--- config.mk ---
export PLATFORM = ihp-sg13g2
export DESIGN_NAME = bpsk_phase_sequencer
export DESIGN_NICKNAME = d
export VERILOG_FILES = /design/src/rtl/bpsk_phase_sequencer.sv
export SDC_FILE = /design/constraint.sdc
export NUM_CORES = 1
export LEC_CHECK = 0
export BUFFER_PORTS_ARGS = -buffer_cell sg13g2_buf_2
export CAP_MARGIN = 40
export CELL_PAD_IN_SITES_DETAIL_PLACEMENT = 0
export CELL_PAD_IN_SITES_GLOBAL_PLACEMENT = 2
export CORE_MARGIN = 25
export CORE_UTILIZATION = 38
export DETAILED_ROUTE_END_ITERATION = 12
export PLACE_DENSITY_LB_ADDON = 0.1
export SLEW_MARGIN = 10
export SYNTH_ARGS = -nofsm -noshare
export SYNTH_HDL_FRONTEND = slang
export SYNTH_SLANG_ARGS = --single-unit
--- constraint.sdc ---
create_clock -name clk -period 1.4 [get_ports clk]
set_input_delay 0.21 -clock clk [delete_from_list [all_inputs] [get_ports clk]]
set_output_delay 0.21 -clock clk [all_outputs]
set_load 0.05 [all_outputs]
--- src/rtl/bpsk_phase_sequencer.sv ---
// -----------------------------------------------------------------------------
// bpsk_phase_sequencer
//
// Drives the phase index of a sine wave table so that the table output is a
// BPSK-modulated carrier. Serial bits arrive through a valid/ready handshake
// and are buffered in a small FIFO. Each bit becomes one symbol of
// CYCLES_PER_SYMBOL carrier cycles. Each carrier cycle sweeps phase
// 0..2*SINE_RESOLUTION-1, and each phase index is held for SAMPLE_DIV clocks.
// A bit value of 1 shifts the sweep by half a cycle (180 degrees).
//
// Optional feature (compile-time macro):
//   DIFFERENTIAL_ENCODING_EN  - DBPSK. A sticky offset toggles at each symbol
//                               start whose bit is 1. The offset is cleared by
//                               reset and whenever the sequencer goes idle.
//                               When the macro is undefined, the block sends
//                               absolute BPSK.
//
// Ports:
//   clk          in   system clock, rising edge
//   rst_n        in   asynchronous active-low reset
//   enable       in   permits starting new symbols (a running symbol always ends)
//   bit_valid    in   upstream bit present
//   bit_data     in   bit value
//   bit_ready    out  FIFO can accept (transfer on bit_valid && bit_ready)
//   phase        out  registered phase index to the wave table
//   phase_valid  out  phase belongs to an active symbol
//   symbol_start out  one-clock pulse on the first clock of each symbol
//   busy         out  a symbol is running or the FIFO holds bits
// -----------------------------------------------------------------------------
module bpsk_phase_sequencer #(
    parameter int DATA_WIDTH        = 8,
    parameter int SINE_RESOLUTION   = 8,
    parameter int CYCLES_PER_SYMBOL = 2,
    parameter int SAMPLE_DIV        = 1,
    parameter int FIFO_DEPTH        = 4
) (
    input  logic                  clk,
    input  logic                  rst_n,
    input  logic                  enable,
    input  logic                  bit_valid,
    input  logic                  bit_data,
    output logic                  bit_ready,
    output logic [DATA_WIDTH-1:0] phase,
    output logic                  phase_valid,
    output logic                  symbol_start,
    output logic                  busy
);

    localparam int PERIOD = 2 * SINE_RESOLUTION;
    localparam int STEP_W = $clog2(PERIOD);
    localparam int DIV_W  = (SAMPLE_DIV > 1) ? $clog2(SAMPLE_DIV) : 1;
    localparam int CYC_W  = (CYCLES_PER_SYMBOL > 1) ? $clog2(CYCLES_PER_SYMBOL) : 1;
    localparam int PTR_W  = $clog2(FIFO_DEPTH);
    localparam int CNT_W  = PTR_W + 1;

    localparam logic [STEP_W-1:0]     STEP_LAST = STEP_W'(PERIOD - 1);
    localparam logic [DIV_W-1:0]      DIV_LAST  = DIV_W'(SAMPLE_DIV - 1);
    localparam logic [CYC_W-1:0]      CYC_LAST  = CYC_W'(CYCLES_PER_SYMBOL - 1);
    localparam logic [DATA_WIDTH-1:0] HALF      = DATA_WIDTH'(SINE_RESOLUTION);

    typedef enum logic {
        IDLE = 1'b0,
        RUN  = 1'b1
    } state_t;

    // ------------------------------------------------------------------
    // Input bit FIFO
    // ------------------------------------------------------------------
    logic             fifo_mem [FIFO_DEPTH];
    logic [PTR_W-1:0] wr_ptr;
    logic [PTR_W-1:0] rd_ptr;
    logic [CNT_W-1:0] count;
    logic             fifo_empty;
    logic             push;
    logic             pop;
    logic             head_bit;

    assign fifo_empty = (count == '0);
    // Ready comes only from the registered count. A slot freed by a pop
    // therefore shows up on the next cycle.
    assign bit_ready  = (count != CNT_W'(FIFO_DEPTH));
    assign push       = bit_valid && bit_ready;
    assign head_bit   = fifo_mem[rd_ptr];

    // NOTE: storage is deliberately not reset. The pointers and the count
    // define which entries are live, so stale data is never read.
    always_ff @(posedge clk) begin
        if (push) begin
            fifo_mem[wr_ptr] <= bit_data;
        end
    end

    always_ff @(posedge clk or negedge rst_n) begin
        if (!rst_n) begin
            wr_ptr <= '0;
            rd_ptr <= '0;
            count  <= '0;
        end else begin
            // Power-of-two depth lets the pointers wrap naturally.
            if (push) wr_ptr <= wr_ptr + PTR_W'(1);
            if (pop)  rd_ptr <= rd_ptr + PTR_W'(1);
            case ({push, pop})
                2'b10:   count <= count + CNT_W'(1);
                2'b01:   count <= count - CNT_W'(1);
                default: count <= count;
            endcase
        end
    end

    // ------------------------------------------------------------------
    // Symbol sequencer
    // ------------------------------------------------------------------
    state_t            state;
    logic [STEP_W-1:0] step;
    logic [DIV_W-1:0]  div;
    logic [CYC_W-1:0]  cyc;
    logic [STEP_W-1:0] step_next;
    logic              last_clock;
    logic              start_symbol;
    logic [DATA_WIDTH-1:0] offset;
    logic [DATA_WIDTH-1:0] next_offset;

`ifdef DIFFERENTIAL_ENCODING_EN
    // The sticky offset register is the carrier reference itself. A 1 bit
    // flips it by 180 degrees, and a 0 bit leaves it unchanged.
    assign next_offset = head_bit ? ((offset == '0) ? HALF : '0) : offset;
`else
    logic cur_bit;
    assign offset      = cur_bit ? HALF : '0;
    assign next_offset = head_bit ? HALF : '0;
`endif

    assign last_clock   = (state == RUN) && (div == DIV_LAST) &&
                          (step == STEP_LAST) && (cyc == CYC_LAST);
    // A new symbol may start from idle, or on the final clock of the
    // current symbol. In the second case the next symbol follows with no gap.
    assign start_symbol = enable && !fifo_empty && ((state == IDLE) || last_clock);
    assign pop          = start_symbol;
    assign step_next    = (step == STEP_LAST) ? '0 : step + STEP_W'(1);
    assign busy         = (state == RUN) || !fifo_empty;

    // The offset is either 0 or half a period, so one conditional subtract
    // is enough to reduce the sum modulo a full period.
    function automatic logic [DATA_WIDTH-1:0] wrap_phase(
        input logic [STEP_W-1:0]     s,
        input logic [DATA_WIDTH-1:0] off
    );
        int sum;
        sum = int'(s) + int'(off);
        if (sum >= PERIOD) sum = sum - PERIOD;
        return DATA_WIDTH'(sum);
    endfunction

    // NOTE: every register here is state and uses non-blocking assignment.
    // That way, all right-hand sides see the values from before the edge.
    always_ff @(posedge clk or negedge rst_n) begin
        if (!rst_n) begin
            state        <= IDLE;
            step         <= '0;
            div          <= '0;
            cyc          <= '0;
            phase        <= '0;
            phase_valid  <= 1'b0;
            symbol_start <= 1'b0;
`ifdef DIFFERENTIAL_ENCODING_EN
            offset       <= '0;
`else
            cur_bit      <= 1'b0;
`endif
        end else begin
            symbol_start <= 1'b0;
            if (start_symbol) begin
                state        <= RUN;
                step         <= '0;
                div          <= '0;
                cyc          <= '0;
                phase        <= next_offset;
                phase_valid  <= 1'b1;
                symbol_start <= 1'b1;
`ifdef DIFFERENTIAL_ENCODING_EN
                offset       <= next_offset;
`else
                cur_bit      <= head_bit;
`endif
            end else if (state == RUN) begin
                if (last_clock) begin
                    state       <= IDLE;
                    step        <= '0;
                    div         <= '0;
                    cyc         <= '0;
                    phase       <= '0;
                    phase_valid <= 1'b0;
`ifdef DIFFERENTIAL_ENCODING_EN
                    offset      <= '0;
`endif
                end else if (div == DIV_LAST) begin
                    div   <= '0;
                    step  <= step_next;
                    phase <= wrap_phase(step_next, offset);
                    if (step == STEP_LAST) begin
                        cyc <= cyc + CYC_W'(1);
                    end
                end else begin
                    div <= div + DIV_W'(1);
                end
            end
        end
    end

endmodule

==> results.cfg, run 1 <==
[sta]
period_minus_slack_ns = 1.27
fin_setup_tns_ns = 0
drv_fanout = 0
slew_headroom = 0.910
finalHoldViolCount = 0
clock_skew_ns = 0.00549
fin_crit_sh = 0.904
rsz0062_at_grt = false
setup_violations = 0
tightest_slew_ns = 0.226
layout_setup_ws_ns = 0.134
clock.fmax_ghz = 0.790
slew_viol_final = 0

[synth]
seq_area_frac_synth = 0.542
synth.area.top_cells = dfrbpq_1 (54%), mux2_1 (6.7%), xnor2_1 (4.6%)
yosysTopAreaCell = dfrbpq_1
synth.most_common_cell = dfrbpq_1
synth-seq-cells = 21
synth_flop_cell = dfrbpq_1
yosys-top-cells-count = dfrbpq_1 (21), nand2_1 (9), o21ai_1 (8)
postSynthAreaPerCell_um2 = 18.6
synth_top_area_frac = 0.542
yosysUniqueCellTypes = 28
syn_area_um2 = 1900
yosys_warnings = 1
syn_inst = 102

[detailed_routing]
drc = 0
vias_per_cell = 5.71
routedWlPerCell_um = 23.3
firstDrtPassIters = 4
wl_mm = 2.91
drt_iter0_markers = 56
num_vias = 714
ant_nets = 0

[hold_path]
hold_path_class = input pin to asynchronous set/reset pin

[critical_path]
critical_path_arrival_ns = 1.34
cp_cell_sequence = nand4_1 -> o21ai_1 -> nor2b_2 -> buf_1 -> nand2_1 -> xnor2_1
critPathTopFamily = simple AND/OR/NAND/NOR gates
slowest_delay_ns = 0.25
crit_required_ns = 1.47
path_class = flop to flop
path_buf_inv = 1
endpoint_kind = flop
cpMaxStageDelayCell = dfrbpq_1
path_max_fanout = 6
worstSetupStartpointType = flop

[global_route]
grt_pass1_vias = 760
grt_max_degree = 9
grt_pass1_wl_mm = 4.84
overflow = 0
track_usage = 0.0315
antenna_found_initial = 0

[floorplanning]
die_h_um = 121
die_w_um = 121
die-area_um2 = 14600
num_io_pins = 17
initial_core_util = 0.398
well_tap_count = 0
std_cell_rows = 18
core_um2 = 4770

[cts]
cts_root_buf = buf_4
tritoncts = built
cts_setup_buffers = 0
cts_max_level = 2
cts_buffer_depth = 2
cts_buffers = 5
cts_sinks = 21
cts_resized = 0
cts.clk_slew.worst_paths_ns = 0.05
clkLatencyLatePin_ns = 0.19
cts_hold_buffers = 0

[layout]
layoutNonFillerInstCount = 125
finalNetCount = 129
drive_gt1_frac = 0.160
fin_area_um2 = 2100
synthToLayoutAreaGrowth_pct = 10.7
ff_latch_area_um2 = 1030
fillCellCount = 299
multi_input_comb_area_um2 = 744
n_antenna_cell = 0

[power_and_ir_drop]
peakVddDrop_mv = 3.93
power_density_nw_per_um2 = 1100
p_leak_uw = 0.176

[placement]
place_area_um2 = 2010
port_buffers = 12
placed_cells = 117
hpwl_mm = 2.25
gp_congestion = 0.479
pre_cts_ws_ns = 0.134

[job]
drv_cap = 0

[run_status]
status = finished clean
routing by layer:
layer | wire [um] | vias up | track usage
Metal5 | 0 | - | 0
Metal4 | 16 | 0 | 0
Metal3 | 1510 | 6 | 0.0558
Metal2 | 1390 | 315 | 0.0716
Metal1 | - | 393 | -
per-stage QoR:
| step | util | hold WS, ns | power (uW) |
|---|---|---|---|
| 6_report | 0.441 | 0.235 | 2300 |
| 5_1_grt | 0.441 | 0.233 | 2450 |
| 4_1_cts | 0.441 | 0.234 | 2330 |
| 3_5_place_dp | 0.422 | 0.284 | 2050 |
| 3_3_place_gp | 0.422 | 0.286 | 2050 |
| 2_1_floorplan | - | 0.268 | 1900 |
state kept, by name, summed over array words and instances, names as in the netlist:
name,cells
fifo_mem,4
count,3
phase,3
rd_ptr,2
step,2
wr_ptr,2
cur_bit,1
cyc,1
phase_valid,1
state,1
symbol_start,1
layout make-up:
type,count,area share
Sequential cell,21,0.489
Multi-Input combinational cell,64,0.354
Timing Repair Buffer,17,0.0690
Clock buffer,5,0.0345
Tie cell,8,0.0276
Inverter,7,0.0181
Clock inverter,3,0.00777
power breakdown:
part / total, uW / switching, uW / internal, uW
clock network: 276 / 138 / 138
registers: 1360 / 167 / 1190
logic: 672 / 343 / 329
cell usage in the layout, fill, tap and decap left out, types with 2 or more instances in the layout:
| master | synthesis | routed |
|---|---|---|
| nand3_1 | 5 | 5 |
| buf_1 | 7 | 5 |
| xor2_1 | 4 | 4 |
| xnor2_1 | 6 | 6 |
| buf_2 | 0 | 12 |
| buf_4 | 0 | 5 |
| a22oi_1 | 2 | 2 |
| o21ai_1 | 8 | 8 |
| dfrbpq_1 | 21 | 21 |
| tiehi | 1 | 4 |
| a21o_1 | 2 | 2 |
| nor2_1 | 4 | 4 |
| inv_1 | 7 | 10 |
| nand2_1 | 9 | 9 |
| mux2_1 | 7 | 7 |
| nor3_1 | 3 | 3 |
| tielo | 1 | 4 |
| a21oi_1 | 2 | 2 |
| nand3b_1 | 2 | 2 |
logic make-up (layout without fill, tap and decap cells):
family	Yosys count	after routing	share of synthesized area
other cells	2	8	0.00764
compound gates	16	16	0.0878
xor+xnor	10	10	0.0764
buf+inv	15	32	0.0592
mux	8	8	0.0869
flops	21	21	0.542
simple gates	30	30	0.140
worst paths after layout:
path,cells past startpoint,to,slack (ns),from
worst max register to register,6,rd_ptr[1],0.13,step[3]
max in group asynchronous,2,cur_bit,0.87,rst_n
worst min-delay path,1,count[1],0.24,rst_n
min in group clk,2,fifo_mem[1],0.24,bit_data
worst min register to register,1,rd_ptr[1],0.29,rd_ptr[1]
worst max-delay path,6,rd_ptr[1],0.13,step[3]
Note: power is estimated with default switching activity, not from simulation.
==> run 2: changes to the inputs <==
--- a/config.mk
+++ b/config.mk
@@ -5,12 +5,13 @@
 export SDC_FILE = /design/constraint.sdc
 export NUM_CORES = 1
 export LEC_CHECK = 0
+export ABC_AREA = 1
 export BUFFER_PORTS_ARGS = -buffer_cell sg13g2_buf_2
 export CAP_MARGIN = 40
 export CELL_PAD_IN_SITES_DETAIL_PLACEMENT = 0
 export CELL_PAD_IN_SITES_GLOBAL_PLACEMENT = 2
 export CORE_MARGIN = 25
-export CORE_UTILIZATION = 38
+export CORE_UTILIZATION = 36
 export DETAILED_ROUTE_END_ITERATION = 12
 export PLACE_DENSITY_LB_ADDON = 0.1
 export SLEW_MARGIN = 10
==> run 2 against run 1 <==
Clock-buffer cell count stayed put; largest cell class unchanged; critical endpoint is now cur_bit; global-route usage hardly changed; cell area is 1.6% lower; highest routed layer unchanged; area after synthesis is 2.3% lower.
==> results.cfg, run 2 <==
[critical_path]
critical_path_arrival_ns = 1.16
path_class = flop to flop
worstSetupStartpointType = flop
rrSetupSlack_ns = 0.30
endpoint_kind = flop
path_max_fanout = 7
rr_startpoint = phase[1]
r2r-end = cur_bit
ff2ff_path_depth = 8
crit_required_ns = 1.46

[cts]
cts_max_level = 2
cts_buffer_depth = 2
clkLatencyLatePin_ns = 0.19
cts_hold_buffers = 0
tritoncts = built
cts.clk_slew.worst_paths_ns = 0.04
cts_sinks = 21
cts_resized = 0
cts_buffers = 5
cts_root_buf = buf_4
cts_setup_buffers = 0

[synth]
synth-compound-area-share = 0.0811
synth_xor_area_frac = 0.0626
syn_inst = 117
yosys-top-cells-count = dfrbpq_1 (21), nand2_1 (18), inv_1 (16)
synth_top_area_frac = 0.554
synth-simple-area-share = 0.220
synthMuxAreaShare = 0
seq_area_frac_synth = 0.554
yosysTopAreaCell = dfrbpq_1
synth.area.top_cells = dfrbpq_1 (55%), nand2_1 (7.0%), xnor2_1 (6.3%)
synth-seq-cells = 21
yosysUniqueCellTypes = 22
synth.most_common_cell = dfrbpq_1
postSynthAreaPerCell_um2 = 15.9
synth_comb_area_leader = simple AND/OR/NAND/NOR gates
yosys_warnings = 1
syn_area_um2 = 1860
synth_flop_cell = dfrbpq_1

[layout]
final_cell_mix = dfrbpq_1 (21), inv_1 (19), nand2_1 (18)
drive_gt1_frac = 0.187
finalNetCount = 143
final_common_cell = dfrbpq_1
n_antenna_cell = 0
regMostFlops = fifo_mem
post-route-util = 0.428
synthToLayoutAreaGrowth_pct = 11.4
reg_top3 = fifo_mem: 4 flops, count: 3 flops, phase: 3 flops
largest_reg_flops = 4

[detailed_routing]
firstDrtPassIters = 4
routedWlPerCell_um = 21.1
num_vias = 735
ant_nets = 0
drc = 0
wl_mm = 2.93
drt_iter0_markers = 36
vias_per_cell = 5.29

[sta]
fin_setup_tns_ns = 0
slew_viol_final = 0
fin_crit_sh = 0.783
period_minus_slack_ns = 1.10
clock.fmax_ghz = 0.912
drv_fanout = 0
setup_violations = 0
slew_headroom = 0.905
tightest_slew_ns = 0.238
rsz0062_at_grt = false
clock_skew_ns = 0.00245
holdWs_ns = 0.220
finalHoldViolCount = 0

[floorplanning]
die_h_um = 122
core_um2 = 4830
initial_core_util = 0.384
num_io_pins = 17
std_cell_rows = 18
die_w_um = 122
die-area_um2 = 14800
well_tap_count = 0

[global_route]
grt_pass1_wl_mm = 4.93
grt_pass1_vias = 785
antenna_found_initial = 0
grt_max_degree = 9
track_usage = 0.0318
overflow = 0

[power_and_ir_drop]
peakVddDrop_mv = 5.19
total_power_uw = 2330
p_leak_uw = 0.178
power_density_nw_per_um2 = 1130

[placement]
port_buffers = 12
hpwl_mm = 2.34
gp_congestion = 0.452

[job]
drv_cap = 0

[hold_path]
hold_path_class = input pin to asynchronous set/reset pin

[run_status]
status = finished clean
run 2: cell count changes in the layout (fill, tap and decap cells not counted), sizes merged, moves of 4 or more:
cell | previous run | this run
inv | 10 | 19
mux2 | 7 | 0
nand2 | 9 | 22
nor2 | 4 | 12
xor2 | 4 | 0
run 2: layout make-up:
class | instances | area [um2]
sequential | 21 | 1030
fill | 314 | 2770
timing repair buffer | 15 | 131
inverter | 16 | 87.1
multi-input combinational | 71 | 675
clock buffer | 5 | 72.6
clock inverter | 3 | 16.3
tie | 8 | 58.1
run 2: worst max path at each step:
stage | startpoint | endpoint | slack (ns) | cells after the start
floorplan | count[0] | count[0] | 0.20 | 7
global placement | count[0] | step[2] | 0.35 | 5
detailed placement | phase[1] | cur_bit | 0.31 | 8
CTS | phase[1] | cur_bit | 0.29 | 8
global route | phase[1] | cur_bit | 0.17 | 8
finish | phase[1] | cur_bit | 0.30 | 8
run 2: worst max-delay path, stage by stage (launching register included):
cell and delay, ns:
dfrbpq_1 0.21, nand2_2 0.07, nor2b_2 0.09, nand3_1 0.10, nand2_2 0.07, nand2_2 0.08, buf_1 0.16, a21o_1 0.15
o21ai_1 0.04
run 2: power breakdown:
part	switching, uW	total (uW)	internal (uW)
logic	460	737	276
registers	113	1320	1210
clock network	137	275	138
run 2: stage by stage:
stage	setup WS (ns)	cell area [um2]	std cells
global route	0.165	2070	139
floorplan	0.199	1900	123
detailed placement	0.308	1980	131
finish	0.304	2070	139
global placement	0.346	1980	131
CTS	0.287	2070	139
run 2: kinds of logic after synthesis:
group,after synthesis
AOI/OAI and AO/OA,15
buffers and inverters,23
and+or+nand+nor,48
xor gates and xnor gates,8
other,2
DFF,21
run 2: metal layers:
metal | routed length, um | track usage
Metal2 | 1760 | 0.0841
Metal3 | 1160 | 0.0476
Metal4 | 8 | 0
Metal5 | 0 | 0
==> run 3: changes to the inputs <==
--- a/config.mk
+++ b/config.mk
@@ -11,7 +11,7 @@
 export CELL_PAD_IN_SITES_DETAIL_PLACEMENT = 0
 export CELL_PAD_IN_SITES_GLOBAL_PLACEMENT = 2
 export CORE_MARGIN = 25
-export CORE_UTILIZATION = 36
+export CORE_UTILIZATION = 32
 export DETAILED_ROUTE_END_ITERATION = 12
 export PLACE_DENSITY_LB_ADDON = 0.1
 export SLEW_MARGIN = 10
==> constraint.sdc (replaced) <==
create_clock -name clk -period 0.9 [get_ports clk]
set_input_delay 0.135 -clock clk [delete_from_list [all_inputs] [get_ports clk]]
set_output_delay 0.135 -clock clk [all_outputs]
set_load 0.05 [all_outputs]
==> run 3 against run 2 <==
The run now ends with setup timing unresolved; critical path depth unchanged; register-to-register slack lost 0.37 ns; via count is 12% higher; highest routed layer is now Metal3.
==> results.cfg, run 3 (synthesized netlist as in run 2, its figures left out) <==
[run_status]
status = finished, violations left
violations = setup timing

[placement]
hpwl_mm = 2.52
gp_congestion = 0.484
placed_cells = 149
pre_cts_ws_ns = -0.0434
port_buffers = 12

[layout]
post-route-util = 0.429
final_cell_mix = buf_1 (19), dfrbpq_1 (17), inv_1 (15)
largest_reg_flops = 4
layoutNonFillerInstCount = 161
synthToLayoutAreaGrowth_pct = 25.1
finalNetCount = 165
final_common_cell = buf_1
reg_top3 = fifo_mem: 4 flops, count: 3 flops, phase: 3 flops
n_antenna_cell = 0
drive_gt1_frac = 0.298
regMostFlops = fifo_mem

[job]
drv_cap = 0

[critical_path]
critical_path_arrival_ns = 1.03
rr_startpoint = phase[1]
worstSetupStartpointType = flop
cp-startpoint = phase[1]
path_max_fanout = 5
crit_required_ns = 0.96
endpoint_kind = flop
path_class = flop to flop
ff2ff_path_depth = 8

[power_and_ir_drop]
power_density_nw_per_um2 = 1680
peakVddDrop_mv = 10.2
total_power_uw = 3910
p_leak_uw = 0.201

[detailed_routing]
routedWlPerCell_um = 20.0
drt_iter0_markers = 35
num_vias = 822
metal2Wirelength_mm = 1.64
ant_nets = 0
wl_mm = 3.22
drc = 0
wl_metal4_um = 0
vias_per_cell = 5.11
wl_metal3_mm = 1.58
firstDrtPassIters = 4

[cts]
tritoncts = built
cts_buffer_depth = 2
clkLatencyLatePin_ns = 0.20
cts.clk_slew.worst_paths_ns = 0.04
cts_root_buf = buf_4
cts_max_level = 2
cts_sinks = 21
cts_buffers = 5

[sta]
fin_crit_sh = 1.07
layout_setup_ws_ns = -0.0627
setup_violations = 9
slew_viol_final = 0
slew_headroom = 0.920
rsz0062_at_grt = true
drv_fanout = 0
period_minus_slack_ns = 0.963
clock.fmax_ghz = 1.04
tightest_slew_ns = 0.202
clock_skew_ns = 0.00436
finalHoldViolCount = 0

[global_route]
grt_pass1_wl_mm = 5.24
grt_pass1_vias = 905
overflow = 0
antenna_found_initial = 0
track_usage = 0.0305
grtUsagemetal2 = 0.0709
busiest_layer = Metal2
use_metal3 = 0.0530
grt_max_degree = 9
metal4_usage = 0

[floorplanning]
well_tap_count = 0
die_h_um = 126
die_w_um = 126
die-area_um2 = 15900
std_cell_rows = 19
core_um2 = 5410
num_io_pins = 17
initial_core_util = 0.343

[hold_path]
hold_path_class = input pin to asynchronous set/reset pin
## run 3: cell count changes in the layout (fill, tap and decap cells not counted), moves of 3 or more
| cell | before | now |
|---|---|---|
| buf_1 | 3 | 19 |
| dfrbpq_2 | 0 | 4 |
| nor2_2 | 2 | 5 |
| nand2_1 | 18 | 13 |
| inv_2 | 0 | 3 |
| nor2_1 | 10 | 7 |
| nand2_2 | 4 | 9 |
| buf_4 | 5 | 9 |
| inv_1 | 19 | 15 |
| dfrbpq_1 | 21 | 17 |
## run 3: cell type report
cell class	instances	area, um2
inverter	16	98.0
tie	8	58.1
sequential	21	1040
clock buffer	5	72.6
timing repair buffer	37	337
fill	355	3090
multi-input combinational	71	704
clock inverter	3	16.3
## run 3: power breakdown
group / internal (uW) / switching, uW
clock: 215 / 227
combinational: 583 / 832
sequential: 1900 / 150
## run 3: worst paths after layout
kind | endpoint | slack [ns]
min in group clk | fifo_mem[2] | 0.17
min reg2reg | wr_ptr[0] | 0.28
max in group asynchronous | phase_valid | 0.48
max reg2reg | cur_bit | -0.06
max | cur_bit | -0.06
min | state | 0.15
## run 3: critical path: stages, from the launching register on
cell	delay (ns)
dfrbpq_2	0.19
nand2_2	0.06
nor2b_2	0.06
nand3_1	0.09
nand2_2	0.05
nand2_2	0.11
buf_4	0.11
a21o_1	0.12
o21ai_1	0.04
## run 3: metal layers
| metal | vias up | part of all wire |
|---|---|---|
| Metal1 | 460 | - |
| Metal2 | 362 | 0.51 |
| Metal3 | 0 | 0.49 |
| Metal4 | 0 | 0 |
| Metal5 | - | 0 |
## run 3: through the flow
step	hold slack (ns)	TNS (ns)	area, um2
after CTS	0.145	-0.466	2270
after detailed placement	0.277	-0.200	2140
after global routing	0.140	-1.40	2320
after floorplan	0.232	-0.207	1920
final	0.148	-0.331	2320
after global placement	0.274	-0.102	2140
## run 3: repair_timing
action	4_1_cts	5_1_grt
resized for setup	5	13
endpoints found under the setup margin	12	20
setup buffers	1	4
hold buffers	0	0
pin swaps	4	10
